<file path="config.mk">
export PLATFORM = ihp-sg13g2
export DESIGN_NAME = readout_sequencer
export DESIGN_NICKNAME = d
export VERILOG_FILES = /design/src/rtl/readout_sequencer.sv
export SDC_FILE = /design/constraint.sdc
export NUM_CORES = 1
export LEC_CHECK = 0
export BUFFER_PORTS_ARGS = -buffer_cell sg13g2_buf_4
export CORE_MARGIN = 17
export CORE_UTILIZATION = 60
export DETAILED_ROUTE_END_ITERATION = 8
export GPL_TIMING_DRIVEN = 1
export HOLD_SLACK_MARGIN = 0.12
export PLACE_DENSITY = 0.84
export SLEW_MARGIN = 0
export SYNTH_ARGS = -nofsm -noshare
export SYNTH_HDL_FRONTEND = slang
export SYNTH_SLANG_ARGS = --single-unit
</file>
<file path="constraint.sdc">
create_clock -name clk -period 4.8 [get_ports clk]
set_clock_uncertainty 0.1 [all_clocks]
set_input_delay 0.72 -clock clk [delete_from_list [all_inputs] [get_ports clk]]
set_output_delay 0.72 -clock clk [all_outputs]
set_load 0.1 [all_outputs]
</file>
<file path="src/rtl/readout_sequencer.sv">
// Event readout sequencer: streams captured RAM samples per channel.
// Optional READOUT_HEADER_EN macro prepends a 4-byte header.
module readout_sequencer #(
  parameter int ram_width = 10,
  parameter int RD_LAT    = 2
) (
  input  logic                 clk,
  input  logic                 reset,
  input  logic                 readout_req,
  input  logic                 data_ready,
  input  logic [ram_width-1:0] wraddress_triggerpoint,
  input  logic [ram_width-1:0] pretrig,
  input  logic [ram_width-1:0] nsmp,
  input  logic [3:0]           chanmask,
  input  logic [7:0]           rddata1,
  input  logic [7:0]           rddata2,
  input  logic [7:0]           rddata3,
  input  logic [7:0]           rddata4,
  output logic                 rden,
  output logic [ram_width-1:0] rdaddress,
  output logic [7:0]           tx_data,
  output logic                 tx_valid,
  input  logic                 tx_ready,
  output logic                 busy,
  output logic                 done
);

  typedef logic [ram_width-1:0] addr_t;

  localparam logic [2:0] S_IDLE   = 3'd0;
  localparam logic [2:0] S_HEADER = 3'd1;
  localparam logic [2:0] S_READ   = 3'd2;
  localparam logic [2:0] S_DRAIN  = 3'd3;
  localparam logic [2:0] S_DONE   = 3'd4;

  logic [2:0] state;
  addr_t      start_addr;
  addr_t      nsmp_q;
  logic [3:0] mask_q;
  addr_t      addr;
  addr_t      cnt;
  logic [1:0] ch;
  logic [1:0] rdchan;

  logic [RD_LAT-1:0] vld;
  logic [1:0]        cp [RD_LAT];

  logic [7:0] mem [4];
  logic [1:0] wptr;
  logic [1:0] rptr;
  logic [2:0] count;

  logic       pop;
  logic       push;
  logic       push_h;
  logic [7:0] hbyte;
  logic [7:0] sdata;
  logic [7:0] pbyte;
  logic [3:0] inflight;
  logic [3:0] used;
  logic       space;
  logic       lastbyte;
  logic [2:0] nch;
  logic [2:0] fst;
  addr_t      start_in;

  // Lowest enabled channel at or above index "from"; 4 means none left.
  function automatic logic [2:0] first_set(input logic [3:0] m,
                                           input logic [2:0] from);
    logic [2:0] r;
    r = 3'd4;
    for (int i = 3; i >= 0; i--)
      if (m[i] && (3'(i) >= from)) r = 3'(i);
    return r;
  endfunction

  assign tx_valid = (count != 3'd0);
  assign tx_data  = mem[rptr];
  assign pop      = tx_valid & tx_ready;
  assign lastbyte = (cnt == nsmp_q - addr_t'(1));
  assign nch      = first_set(mask_q, {1'b0, ch} + 3'd1);
  assign fst      = first_set(chanmask, 3'd0);
  assign start_in = wraddress_triggerpoint - pretrig;

  // Reads issued but not yet landed in the FIFO, plus FIFO occupancy.
  always_comb begin
    inflight = {3'b0, rden};
    for (int i = 0; i < RD_LAT; i++)
      inflight = inflight + {3'b0, vld[i]};
    used  = {1'b0, count} + inflight;
    space = (used - {3'b0, pop}) < 4'd4;
  end

  // Return-data channel select, aligned with the read pipeline.
  always_comb begin
    sdata = rddata1;
    case (cp[RD_LAT-1])
      2'd1:    sdata = rddata2;
      2'd2:    sdata = rddata3;
      2'd3:    sdata = rddata4;
      default: sdata = rddata1;
    endcase
  end

`ifdef READOUT_HEADER_EN
  logic [1:0]  hidx;
  logic [15:0] nsmp16;

  assign nsmp16 = 16'(nsmp_q);
  assign push_h = (state == S_HEADER) && ((count != 3'd4) || pop);

  // Header byte for the current header slot.
  always_comb begin
    hbyte = 8'hA5;
    case (hidx)
      2'd1:    hbyte = {4'b0, mask_q};
      2'd2:    hbyte = nsmp16[15:8];
      2'd3:    hbyte = nsmp16[7:0];
      default: hbyte = 8'hA5;
    endcase
  end
`else
  assign push_h = 1'b0;
  assign hbyte  = 8'h00;
`endif

  assign push  = vld[RD_LAT-1] | push_h;
  assign pbyte = vld[RD_LAT-1] ? sdata : hbyte;

  // Sequencer FSM: header, read issue with credit check, drain, done.
  always_ff @(posedge clk) begin
    if (reset) begin
      state      <= S_IDLE;
      start_addr <= '0;
      nsmp_q     <= '0;
      mask_q     <= '0;
      addr       <= '0;
      cnt        <= '0;
      ch         <= '0;
      rdchan     <= '0;
      rden       <= 1'b0;
      rdaddress  <= '0;
      busy       <= 1'b0;
      done       <= 1'b0;
`ifdef READOUT_HEADER_EN
      hidx       <= '0;
`endif
    end else begin
      rden <= 1'b0;
      done <= 1'b0;
      case (state)
        S_IDLE: begin
          if (readout_req && data_ready) begin
            start_addr <= start_in;
            addr       <= start_in;
            nsmp_q     <= nsmp;
            mask_q     <= chanmask;
            cnt        <= '0;
            ch         <= fst[1:0];
            busy       <= 1'b1;
`ifdef READOUT_HEADER_EN
            hidx       <= '0;
            state      <= S_HEADER;
`else
            state <= (nsmp == '0 || chanmask == 4'd0) ? S_DRAIN : S_READ;
`endif
          end
        end
        S_HEADER: begin
`ifdef READOUT_HEADER_EN
          if (push_h) begin
            hidx <= hidx + 2'd1;
            if (hidx == 2'd3)
              state <= (nsmp_q == '0 || mask_q == 4'd0) ? S_DRAIN : S_READ;
          end
`else
          state <= S_IDLE;
`endif
        end
        S_READ: begin
          if (space) begin
            rden      <= 1'b1;
            rdaddress <= addr;
            rdchan    <= ch;
            if (lastbyte) begin
              cnt  <= '0;
              addr <= start_addr;
              if (nch[2]) state <= S_DRAIN;
              else        ch    <= nch[1:0];
            end else begin
              cnt  <= cnt + addr_t'(1);
              addr <= addr + addr_t'(1);
            end
          end
        end
        S_DRAIN: begin
          if (count == 3'd0 && inflight == 4'd0) begin
            state <= S_DONE;
            done  <= 1'b1;
          end
        end
        S_DONE: begin
          state <= S_IDLE;
          busy  <= 1'b0;
        end
        default: state <= S_IDLE;
      endcase
    end
  end

  // Read-latency pipeline tracking valid reads and their channel.
  always_ff @(posedge clk) begin
    if (reset) begin
      vld <= '0;
      for (int i = 0; i < RD_LAT; i++) cp[i] <= '0;
    end else begin
      vld[0] <= rden;
      cp[0]  <= rdchan;
      for (int i = 1; i < RD_LAT; i++) begin
        vld[i] <= vld[i-1];
        cp[i]  <= cp[i-1];
      end
    end
  end

  // Four-entry output FIFO feeding the byte sink.
  always_ff @(posedge clk) begin
    if (reset) begin
      wptr  <= '0;
      rptr  <= '0;
      count <= '0;
      for (int i = 0; i < 4; i++) mem[i] <= '0;
    end else begin
      if (push) begin
        mem[wptr] <= pbyte;
        wptr      <= wptr + 2'd1;
      end
      if (pop) rptr <= rptr + 2'd1;
      count <= count + {2'b0, push} - {2'b0, pop};
    end
  end

endmodule

</file>
==> metrics.yaml, run 1 <==
clocking:
  cts-root-buf: "buf_8"
  clk_path_buf_depth: 2
  cts.sink_count: 110
  cts_setup_buffers: 0
  cts_made_buffers: 17
  cts_tree: "done"
  cts_resized: 0
  cts.htree.levels: 4
  clk_latency_ns: 0.30
  path_clk_slew_ns: 0.03
  cts.hold.buffers_added: 0
power_and_ir_drop:
  combPwrFrac_pct: 10.2
  total_power_uw: 2290
  clkPwrFrac_pct: 32.8
  switching_share_pct: 17.9
  seq_power_share_pct: 56.9
  power_density_nw_per_um2: 158
  intPower_uw: 1880
  p_leak_uw: 0.384
  p_switching_uw: 411
  irDropWorstVdd_v: 0.00186
final_layout:
  design_area_um2: 14500
  nNetsFinal: 1029
  mostFrequentLayoutCell: "nand2_1"
  antenna_cells: 0
  drive_gt1_share_pct: 12.5
  syn2layout_area_growth_pct: 21.8
  final_cell_mix: "nand2_1 (154), dfrbpq_1 (110), tiehi (110)"
yosys:
  ys_ff_latch: 110
  ys_types: 38
  syn_area_um2: 11900
  postSynthAreaPerCell_um2: 15.7
  ys_seq_area_share_pct: 45.4
  yosys_warnings: 1
  synthFlopType: "dfrbpq_1"
  synthCells: 758
worst_setup_path:
  crit_path_start_kind: "input port"
  cp_slowest_cell: "o21ai_1"
  required_ns: 4.87
  worst_path_largest_cell_delay_ns: 0.22
  worstSetupPathType: "in -> reg"
  cpMostUsedCell: "a21oi_1"
  path_cells: "buf_4 -> nand2b_2 -> a21oi_1 -> nor2_1 -> a21oi_1 -> o21ai_1 -> a21o_1 -> buf_1 -> nand2_1 -> buf_1 -> o21ai_1 -> a21oi_1"
  cp_max_fo: 8
  crit_path_end_kind: "register"
  crit_arrival_ns: 2.40
grt:
  grt_pass1_vias: 5795
  grt_overflow: 0
  grt_max_degree: 17
  antenna_found_initial: 0
  gr-usage-all-layers_pct: 10.4
  grt_pass1_wl_um: 37600
placement:
  port_buffers: 92
  hpwl_um: 18100
  placed_area_um2: 13700
  place_worst_setup_slack_ns: 2.24
  gp_congestion: 0.540
sta:
  drv_fanout: 1
  whs_ns: 0.156
  min_period_ns: 2.34
  slew_headroom_pct: 66.8
  maxSlewViolCount: 0
  period_share_pct: 48.7
  rsz0062_at_grt: "false"
  hold_viol: 0
  setup-tns-final_ns: 0
  fmax_mhz: 428
  fin_ws_ns: 2.46
  worst_pin_slew_ns: 0.832
  finalSetupViolCount: 0
die:
  n_tap_cell: 0
  ios: 93
  dieHeight_um: 175
  dieArea_um2: 30500
  core_um2: 19100
  rows: 36
  start_util_pct: 62.3
  fp.dieW_um: 175
job:
  cap_violations: 0
detailed_routing:
  antenna_left: 0
  routed_via_density: 6.04
  initialDrtViolationCount: 363
  wl_metal4_um: 931
  first_pass_iters: 5
  route.detailed.drc: 0
  wirelength_um: 23100
  dr_wl_metal3_um: 9310
  routedLengthmetal2_um: 12900
  vias: 5784
  wl_per_cell_um: 24.1
worst_hold_path:
  hold_class: "reg -> reg"
run_status:
  failed_checks: "fanout limit"
  status: "finished, violations left"
==> through the flow <==
| stage | util [%] | instances |
|---|---|---|
| global placement | 71.9 | 939 |
| detailed placement | 71.9 | 939 |
| CTS | 75.9 | 958 |
| floorplan | - | 867 |
| global route | 75.9 | 958 |
| finish | 75.9 | 958 |
==> power groups by stage <==
stage / Clock [uW] / Sequential (uW) / Combinational (uW)
detailed placement: 0 / 1320 / 229
finish: 753 / 1300 / 234
floorplan: 0 / 1320 / 151
global route: 793 / 1310 / 259
global placement: 0 / 1310 / 221
CTS: 764 / 1300 / 231
==> per-layer routing <==
layer	global-route usage, %	share of wire, %	vias up
Metal2	28.6	56	2618
Metal3	14.7	40	206
Metal5	0	0	-
Metal1	-	-	2960
Metal4	0.118	4.0	0
==> cell usage after synthesis, types with 4 or more instances <==
master	number	area share, %
nand2_1	154	9.4
dfrbpq_1	110	45
a21oi_1	108	8.3
nor2_1	42	2.6
buf_1	36	2.2
o21ai_1	36	2.8
nor2b_1	29	2.2
inv_1	28	1.3
nor3_1	27	2.1
xnor2_1	23	2.8
mux4_1	16	5.1
xor2_1	15	1.8
mux2_1	14	2.1
buf_4	12	1.5
nand2b_1	12	0.92
nand3_1	12	0.92
nor4_1	12	1.1
and2_1	11	0.84
nand4_1	7	0.64
or2_1	7	0.53
a221oi_1	6	0.73
a21o_1	5	0.53
or4_1	4	0.49
==> worst max-delay path, delay by kind of cell <==
kind                   cells  cell delay (ns)
and+or+nand+nor            3             0.41
buffers and inverters      3             0.47
AOI/OAI and AO/OA          6             0.80
==> state kept, by name, summed over array words and instances (netlist names), named ones only <==
register,flops
cnt,10
rden,1
start_addr,10
nsmp_q,10
addr,10
vld,2
ch,2
wptr,2
mask_q,3
rptr,2
mem,32
busy,1
count,3
cp,4
rdaddress,10
state,3
rdchan,2
done,1
==> cell type report <==
class                      count  area (um2)
clock inverter                 2        10.9
inverter                      28         152
sequential                   110        5390
timing repair buffer         127        1590
fill                         812        4600
clock buffer                  17         749
multi-input combinational    564        5780
tie                          110         798
==> worst paths after layout <==
path                                 from  depth (start not counted)  endpoint  slack (ns)
worst max-delay path             tx_ready                         12   addr[3]        2.46
worst min-delay path             cp[0][0]                          1  cp[0][2]        0.16
worst max register to register  nsmp_q[0]                         11   addr[0]        2.66
worst min register to register   cp[0][0]                          1  cp[0][2]        0.16
==> cells by family (layout without fill, tap and decap cells) <==
kind of cell / count (synthesis) / count (layout) / share of synthesized area, %
muxes: 30 / 30 / 7.27
xor gates and xnor gates: 38 / 38 / 4.64
DFF: 110 / 110 / 45.4
AOI/OAI and AO/OA: 159 / 159 / 12.7
and+or+nand+nor: 337 / 337 / 24.1
buffers and inverters: 83 / 174 / 5.90
other: 1 / 110 / 0.0611
(Power assumes the default switching activity.)
==> run 2: changes to the inputs <==
--- a/config.mk
+++ b/config.mk
@@ -7,11 +7,11 @@
 export LEC_CHECK = 0
 export BUFFER_PORTS_ARGS = -buffer_cell sg13g2_buf_4
 export CORE_MARGIN = 17
-export CORE_UTILIZATION = 60
+export CORE_UTILIZATION = 53
 export DETAILED_ROUTE_END_ITERATION = 8
 export GPL_TIMING_DRIVEN = 1
 export HOLD_SLACK_MARGIN = 0.12
-export PLACE_DENSITY = 0.84
+export PLACE_DENSITY = 0.79
 export SLEW_MARGIN = 0
 export SYNTH_ARGS = -nofsm -noshare
 export SYNTH_HDL_FRONTEND = slang
==> constraint.sdc (replaced) <==
create_clock -name clk -period 1.9 [get_ports clk]
set_clock_uncertainty 0.1 [all_clocks]
set_input_delay 0.285 -clock clk [delete_from_list [all_inputs] [get_ports clk]]
set_output_delay 0.285 -clock clk [all_outputs]
set_load 0.1 [all_outputs]
==> run 2 against run 1 <==
Effect of this change:
- the run still ends with fanout limit unresolved
- total power increased to 2.5 times the previous value
- combinational power rose to 2.7 times the previous value
- sequential cell count stayed put
- cell count rose by 3.2%
- critical path depth shrank 2
- hold slack better by 0.0016 ns
- global-route usage down 1.6 points
- first-iteration DRC count shrank 41%
- via count decreased by 4.1%
- routed wire length fell by 5.8%
- critical endpoint is now addr[6]
==> metrics.yaml, run 2 (synthesized netlist as in run 1, its figures left out) <==
run_status:
  status: "finished, violations left"
  failed_checks: "fanout limit"
worst_setup_path:
  reg2reg_depth: 10
  worstSetupPathType: "reg -> reg"
  path_cells: "or4_1 -> nor4_2 -> mux2_1 -> and2_1 -> or4_1 -> buf_4 -> and2_1 -> nor3_1 -> a21oi_1 -> a21oi_1"
  r2r_start: "nsmp_q[0]"
  path_buf_inv: 1
  crit_family: "simple AND/OR/NAND/NOR gates"
  crit_path_start_kind: "register"
  required_ns: 1.96
  crit_arrival_ns: 1.88
  reg2reg_setup_slack_ns: 0.08
  cp_max_fo: 8
  crit_path_end_kind: "register"
  worst_path_largest_cell_delay_ns: 0.23
  cp_slowest_cell: "or4_1"
  timing.rr.end: "addr[6]"
grt:
  grt_overflow: 0
  gr-usage-all-layers_pct: 8.86
  grt_pass1_vias: 5739
  grt_pass1_wl_um: 35500
  grt_max_degree: 17
  antenna_found_initial: 0
detailed_routing:
  initialDrtViolationCount: 214
  route.detailed.drc: 0
  antenna_left: 0
  wl_metal4_um: 514
  wirelength_um: 21800
  vias: 5545
  dr_wl_metal3_um: 9330
  first_pass_iters: 4
  routed_via_density: 5.61
  wl_per_cell_um: 22.0
  routedLengthmetal2_um: 11900
sta:
  rsz0062_at_grt: "true"
  period_share_pct: 95.6
  finalSetupViolCount: 0
  drv_fanout: 1
  fin_ws_ns: 0.0844
  hold_viol: 0
  maxSlewViolCount: 0
  worst_pin_slew_ns: 0.777
  min_period_ns: 1.82
  fmax_mhz: 551
  slew_headroom_pct: 69.0
clocking:
  cts.htree.levels: 4
  clk_latency_ns: 0.29
  clk_path_buf_depth: 2
  cts-root-buf: "buf_8"
  cts_tree: "done"
  cts.sink_count: 110
  path_clk_slew_ns: 0.03
  cts_made_buffers: 17
worst_hold_path:
  whs_endpoint: "cp[0][2]"
  hold_class: "reg -> reg"
  hold_depth: 1
  holdCritStartpoint: "cp[0][0]"
final_layout:
  drive_gt1_share_pct: 13.2
  final_cell_mix: "nand2_1 (154), tiehi (110), dfrbpq_1 (109)"
  mostFrequentLayoutCell: "nand2_1"
  antenna_cells: 0
  syn2layout_area_growth_pct: 25.2
  fill_cells: 1068
  largest_reg_flops: 32
  fin_cells: 989
  regMostFlops: "mem"
  seq_area_um2: 5390
  multiInputGateArea_um2: 5790
  final_core_util_pct: 67.5
  nNetsFinal: 1060
die:
  dieHeight_um: 184
  fp.dieW_um: 184
  ios: 93
  rows: 39
  dieArea_um2: 33700
  core_um2: 22000
  start_util_pct: 54.0
  n_tap_cell: 0
power_and_ir_drop:
  total_power_uw: 5820
  p_leak_uw: 0.538
  irDropWorstVdd_v: 0.00415
  power_density_nw_per_um2: 392
job:
  cap_violations: 0
placement:
  port_buffers: 92
  dp_cells: 956
  place_worst_setup_slack_ns: 0.0260
  gp_congestion: 0.530
  hpwl_um: 16800
run 2: cell count changes in the layout (fill, tap and decap cells not counted), sizes merged:
cell and change:
buf +17, dlygate4sd3 +14
run 2: repair_timing:
item	4_1_cts	5_1_grt
hold buffers	14	0
gates resized for setup	0	9
hold endpoints to repair	15	0
setup buffers	0	0
setup endpoints to repair	0	19
run 2: worst max-delay path by stage:
stage / startpoint / endpoint / cells past startpoint
after detailed placement: pretrig[1] / addr[9] / 10
final: nsmp_q[0] / addr[6] / 10
after floorplan: rden / cnt[6] / 11
after global routing: nsmp_q[0] / addr[6] / 10
after global placement: pretrig[1] / addr[9] / 10
after CTS: nsmp_q[1] / cnt[6] / 10
run 2: cell type report:
cell class	instances	area share (%)
Clock buffer	17	5.04
Inverter	28	1.03
Sequential cell	110	36.3
Timing Repair Buffer	158	13.3
Tie cell	110	5.37
Clock inverter	2	0.0732
Multi-Input combinational cell	564	38.9
run 2: metrics by stage:
stage / hold WS (ns) / cell area [um2] / TNS, ns
after floorplan: 0.146 / 12700 / 0
after detailed placement: 0.150 / 13800 / 0
final: 0.158 / 14900 / 0
after CTS: 0.149 / 14800 / 0
after global routing: 0.172 / 14900 / -0.0208
after global placement: 0.149 / 13800 / 0
run 2: worst register-to-register path, delay by kind of cell (launching register included):
| family | cells | stage delay (ns) |
|---|---|---|
| and+or+nand+nor | 6 | 0.92 |
| muxes | 1 | 0.21 |
| DFF | 1 | 0.19 |
| AOI/OAI and AO/OA | 2 | 0.15 |
| buffers and inverters | 1 | 0.13 |
run 2: layer usage:
| layer | vias to the layer above | share of wire, % | track usage (%) |
|---|---|---|---|
| Metal1 | 3025 | - | - |
| Metal2 | 2413 | 55 | 22.7 |
| Metal3 | 105 | 43 | 13.8 |
| Metal4 | 2 | 2.4 | 0 |
| Metal5 | - | 0.046 | 0 |
run 2: power by group:
group,internal [uW],switching (uW)
registers,3240,51.4
clock network,1260,647
logic,278,343
==> run 3: changes to the inputs <==
--- a/config.mk
+++ b/config.mk
@@ -7,11 +7,12 @@
 export LEC_CHECK = 0
 export BUFFER_PORTS_ARGS = -buffer_cell sg13g2_buf_4
 export CORE_MARGIN = 17
-export CORE_UTILIZATION = 53
+export CORE_UTILIZATION = 54
+export CTS_BUF_LIST = sg13g2_buf_4 sg13g2_buf_8
 export DETAILED_ROUTE_END_ITERATION = 8
 export GPL_TIMING_DRIVEN = 1
 export HOLD_SLACK_MARGIN = 0.12
-export PLACE_DENSITY = 0.79
+export PLACE_DENSITY = 0.8
 export SLEW_MARGIN = 0
 export SYNTH_ARGS = -nofsm -noshare
 export SYNTH_HDL_FRONTEND = slang
==> run 3 against run 2 <==
Effect of this change:
- the run still ends with fanout limit unresolved
- sequential share of layout area increased by 0.69 points
- design area decreased by 1.9%
- clock-buffer cell count unchanged
- combinational power about the same
- die area decreased by 1.5%
- critical path depth increased by 1
- largest power group unchanged
==> metrics.yaml, run 3 (synthesized netlist as in run 1, its figures left out) <==
run_status:
  status: "finished, violations left"
  failed_checks: "fanout limit"
sta:
  rsz0062_at_grt: "true"
  min_period_ns: 1.80
  whs_ns: 0.135
  hold_viol: 0
  drv_fanout: 1
  fmax_mhz: 555
  slew_headroom_pct: 72.6
  period_share_pct: 94.9
  setup-tns-final_ns: 0
  worst_pin_slew_ns: 0.688
  fin_ws_ns: 0.0973
  finalSetupViolCount: 0
  maxSlewViolCount: 0
detailed_routing:
  wirelength_um: 21100
  route.detailed.drc: 0
  initialDrtViolationCount: 279
  vias: 5590
  antenna_left: 0
  first_pass_iters: 4
  routed_via_density: 5.64
  wl_per_cell_um: 21.2
clocking:
  path_clk_slew_ns: 0.03
  cts.sink_count: 110
  clk_path_buf_depth: 2
  cts_made_buffers: 17
  cts.htree.levels: 4
  cts-root-buf: "buf_8"
  clk_latency_ns: 0.23
  cts_tree: "done"
worst_setup_path:
  timing.rr.end: "addr[5]"
  crit_path_start_kind: "register"
  crit_arrival_ns: 1.81
  reg2reg_depth: 11
  crit_path_end_kind: "register"
  worstSetupPathType: "reg -> reg"
  r2r_start: "nsmp_q[3]"
  cp_max_fo: 8
  required_ns: 1.91
  reg2reg_setup_slack_ns: 0.1
power_and_ir_drop:
  p_leak_uw: 0.494
  irDropWorstVdd_v: 0.00877
  power_density_nw_per_um2: 349
die:
  start_util_pct: 55.9
  rows: 38
  dieArea_um2: 33200
  core_um2: 21200
  n_tap_cell: 0
  fp.dieW_um: 182
  dieHeight_um: 182
  ios: 93
placement:
  dp_cells: 960
  port_buffers: 92
  hpwl_um: 16600
  place_worst_setup_slack_ns: 0.0326
  gp_congestion: 0.506
final_layout:
  seq_area_um2: 5390
  regMostFlops: "mem"
  syn2layout_area_growth_pct: 22.9
  drive_gt1_share_pct: 14.5
  fill_cells: 1039
  final_cell_mix: "nand2_1 (153), tiehi (110), dfrbpq_1 (109)"
  nNetsFinal: 1063
  largest_reg_flops: 32
  final_core_util_pct: 68.7
  fin_cells: 992
  mostFrequentLayoutCell: "nand2_1"
  multiInputGateArea_um2: 5840
  antenna_cells: 0
worst_hold_path:
  hold_class: "in -> reg"
  hold_depth: 3
  whs_endpoint: "mask_q[3]"
  holdCritStartpoint: "chanmask[3]"
grt:
  grt_overflow: 0
  grt_pass1_wl_um: 34000
  grt_max_degree: 17
  antenna_found_initial: 0
  grt_pass1_vias: 5669
  gr-usage-all-layers_pct: 8.59
job:
  cap_violations: 0
==> run 3: cell count changes in the layout (fill, tap and decap cells not counted), sizes merged <==
cell,before,now
buf,161,167
dlygate4sd3,14,11
==> run 3: cell type report <==
cell class / count / share of cell area, %
clock buffer: 17 / 2.75
clock inverter: 2 / 0.0746
inverter: 28 / 1.04
multi-input combinational: 564 / 40.0
sequential: 110 / 36.9
tie: 110 / 5.47
timing repair buffer: 161 / 13.7
==> run 3: worst max path at each step <==
stage,start,end,slack [ns],depth (start not counted)
2_1_floorplan,rden,cnt[6],0.06,11
3_3_place_gp,pretrig[1],addr[9],0.06,10
3_5_place_dp,pretrig[1],addr[9],0.03,10
4_1_cts,nsmp_q[0],addr[6],0.07,11
5_1_grt,nsmp_q[3],addr[2],-0.04,11
6_report,nsmp_q[3],addr[5],0.1,11
==> run 3: what timing repair did <==
action | in CTS | in global routing
resized for setup | 0 | 22
setup buffers | 0 | 2
setup endpoints to repair | 0 | 23
endpoints found under the hold margin | 10 | 1
hold buffers | 10 | 1
==> run 3: power breakdown <==
group	switching, uW	internal (uW)
registers	49.4	3240
logic	344	275
clock network	528	655
total	922	4170
==> run 3: layer usage <==
layer	up-vias	wire length [um]	track usage, %
Metal1	3036	-	-
Metal3	90	9230	13.5
Metal2	2464	11400	21.8
Metal4	0	407	0
Metal5	-	0	0
==> run 3: stage by stage <==
step | instance area, um2 | power (uW)
after floorplan | 12700 | 3720
after global placement | 13900 | 3890
after detailed placement | 13900 | 3900
after CTS | 14500 | 5100
after global routing | 14600 | 5280
final | 14600 | 5090
==> run 3: critical path, stage by stage (launching register included) <==
cell and delay, ns:
dfrbpq_2 0.18, or4_1 0.23, nor4_2 0.21, mux2_1 0.21, and2_1 0.08, or4_1 0.20
buf_8 0.11, buf_8 0.08, buf_2 0.08, a21oi_2 0.07, nand2_2 0.06, a21oi_2 0.06
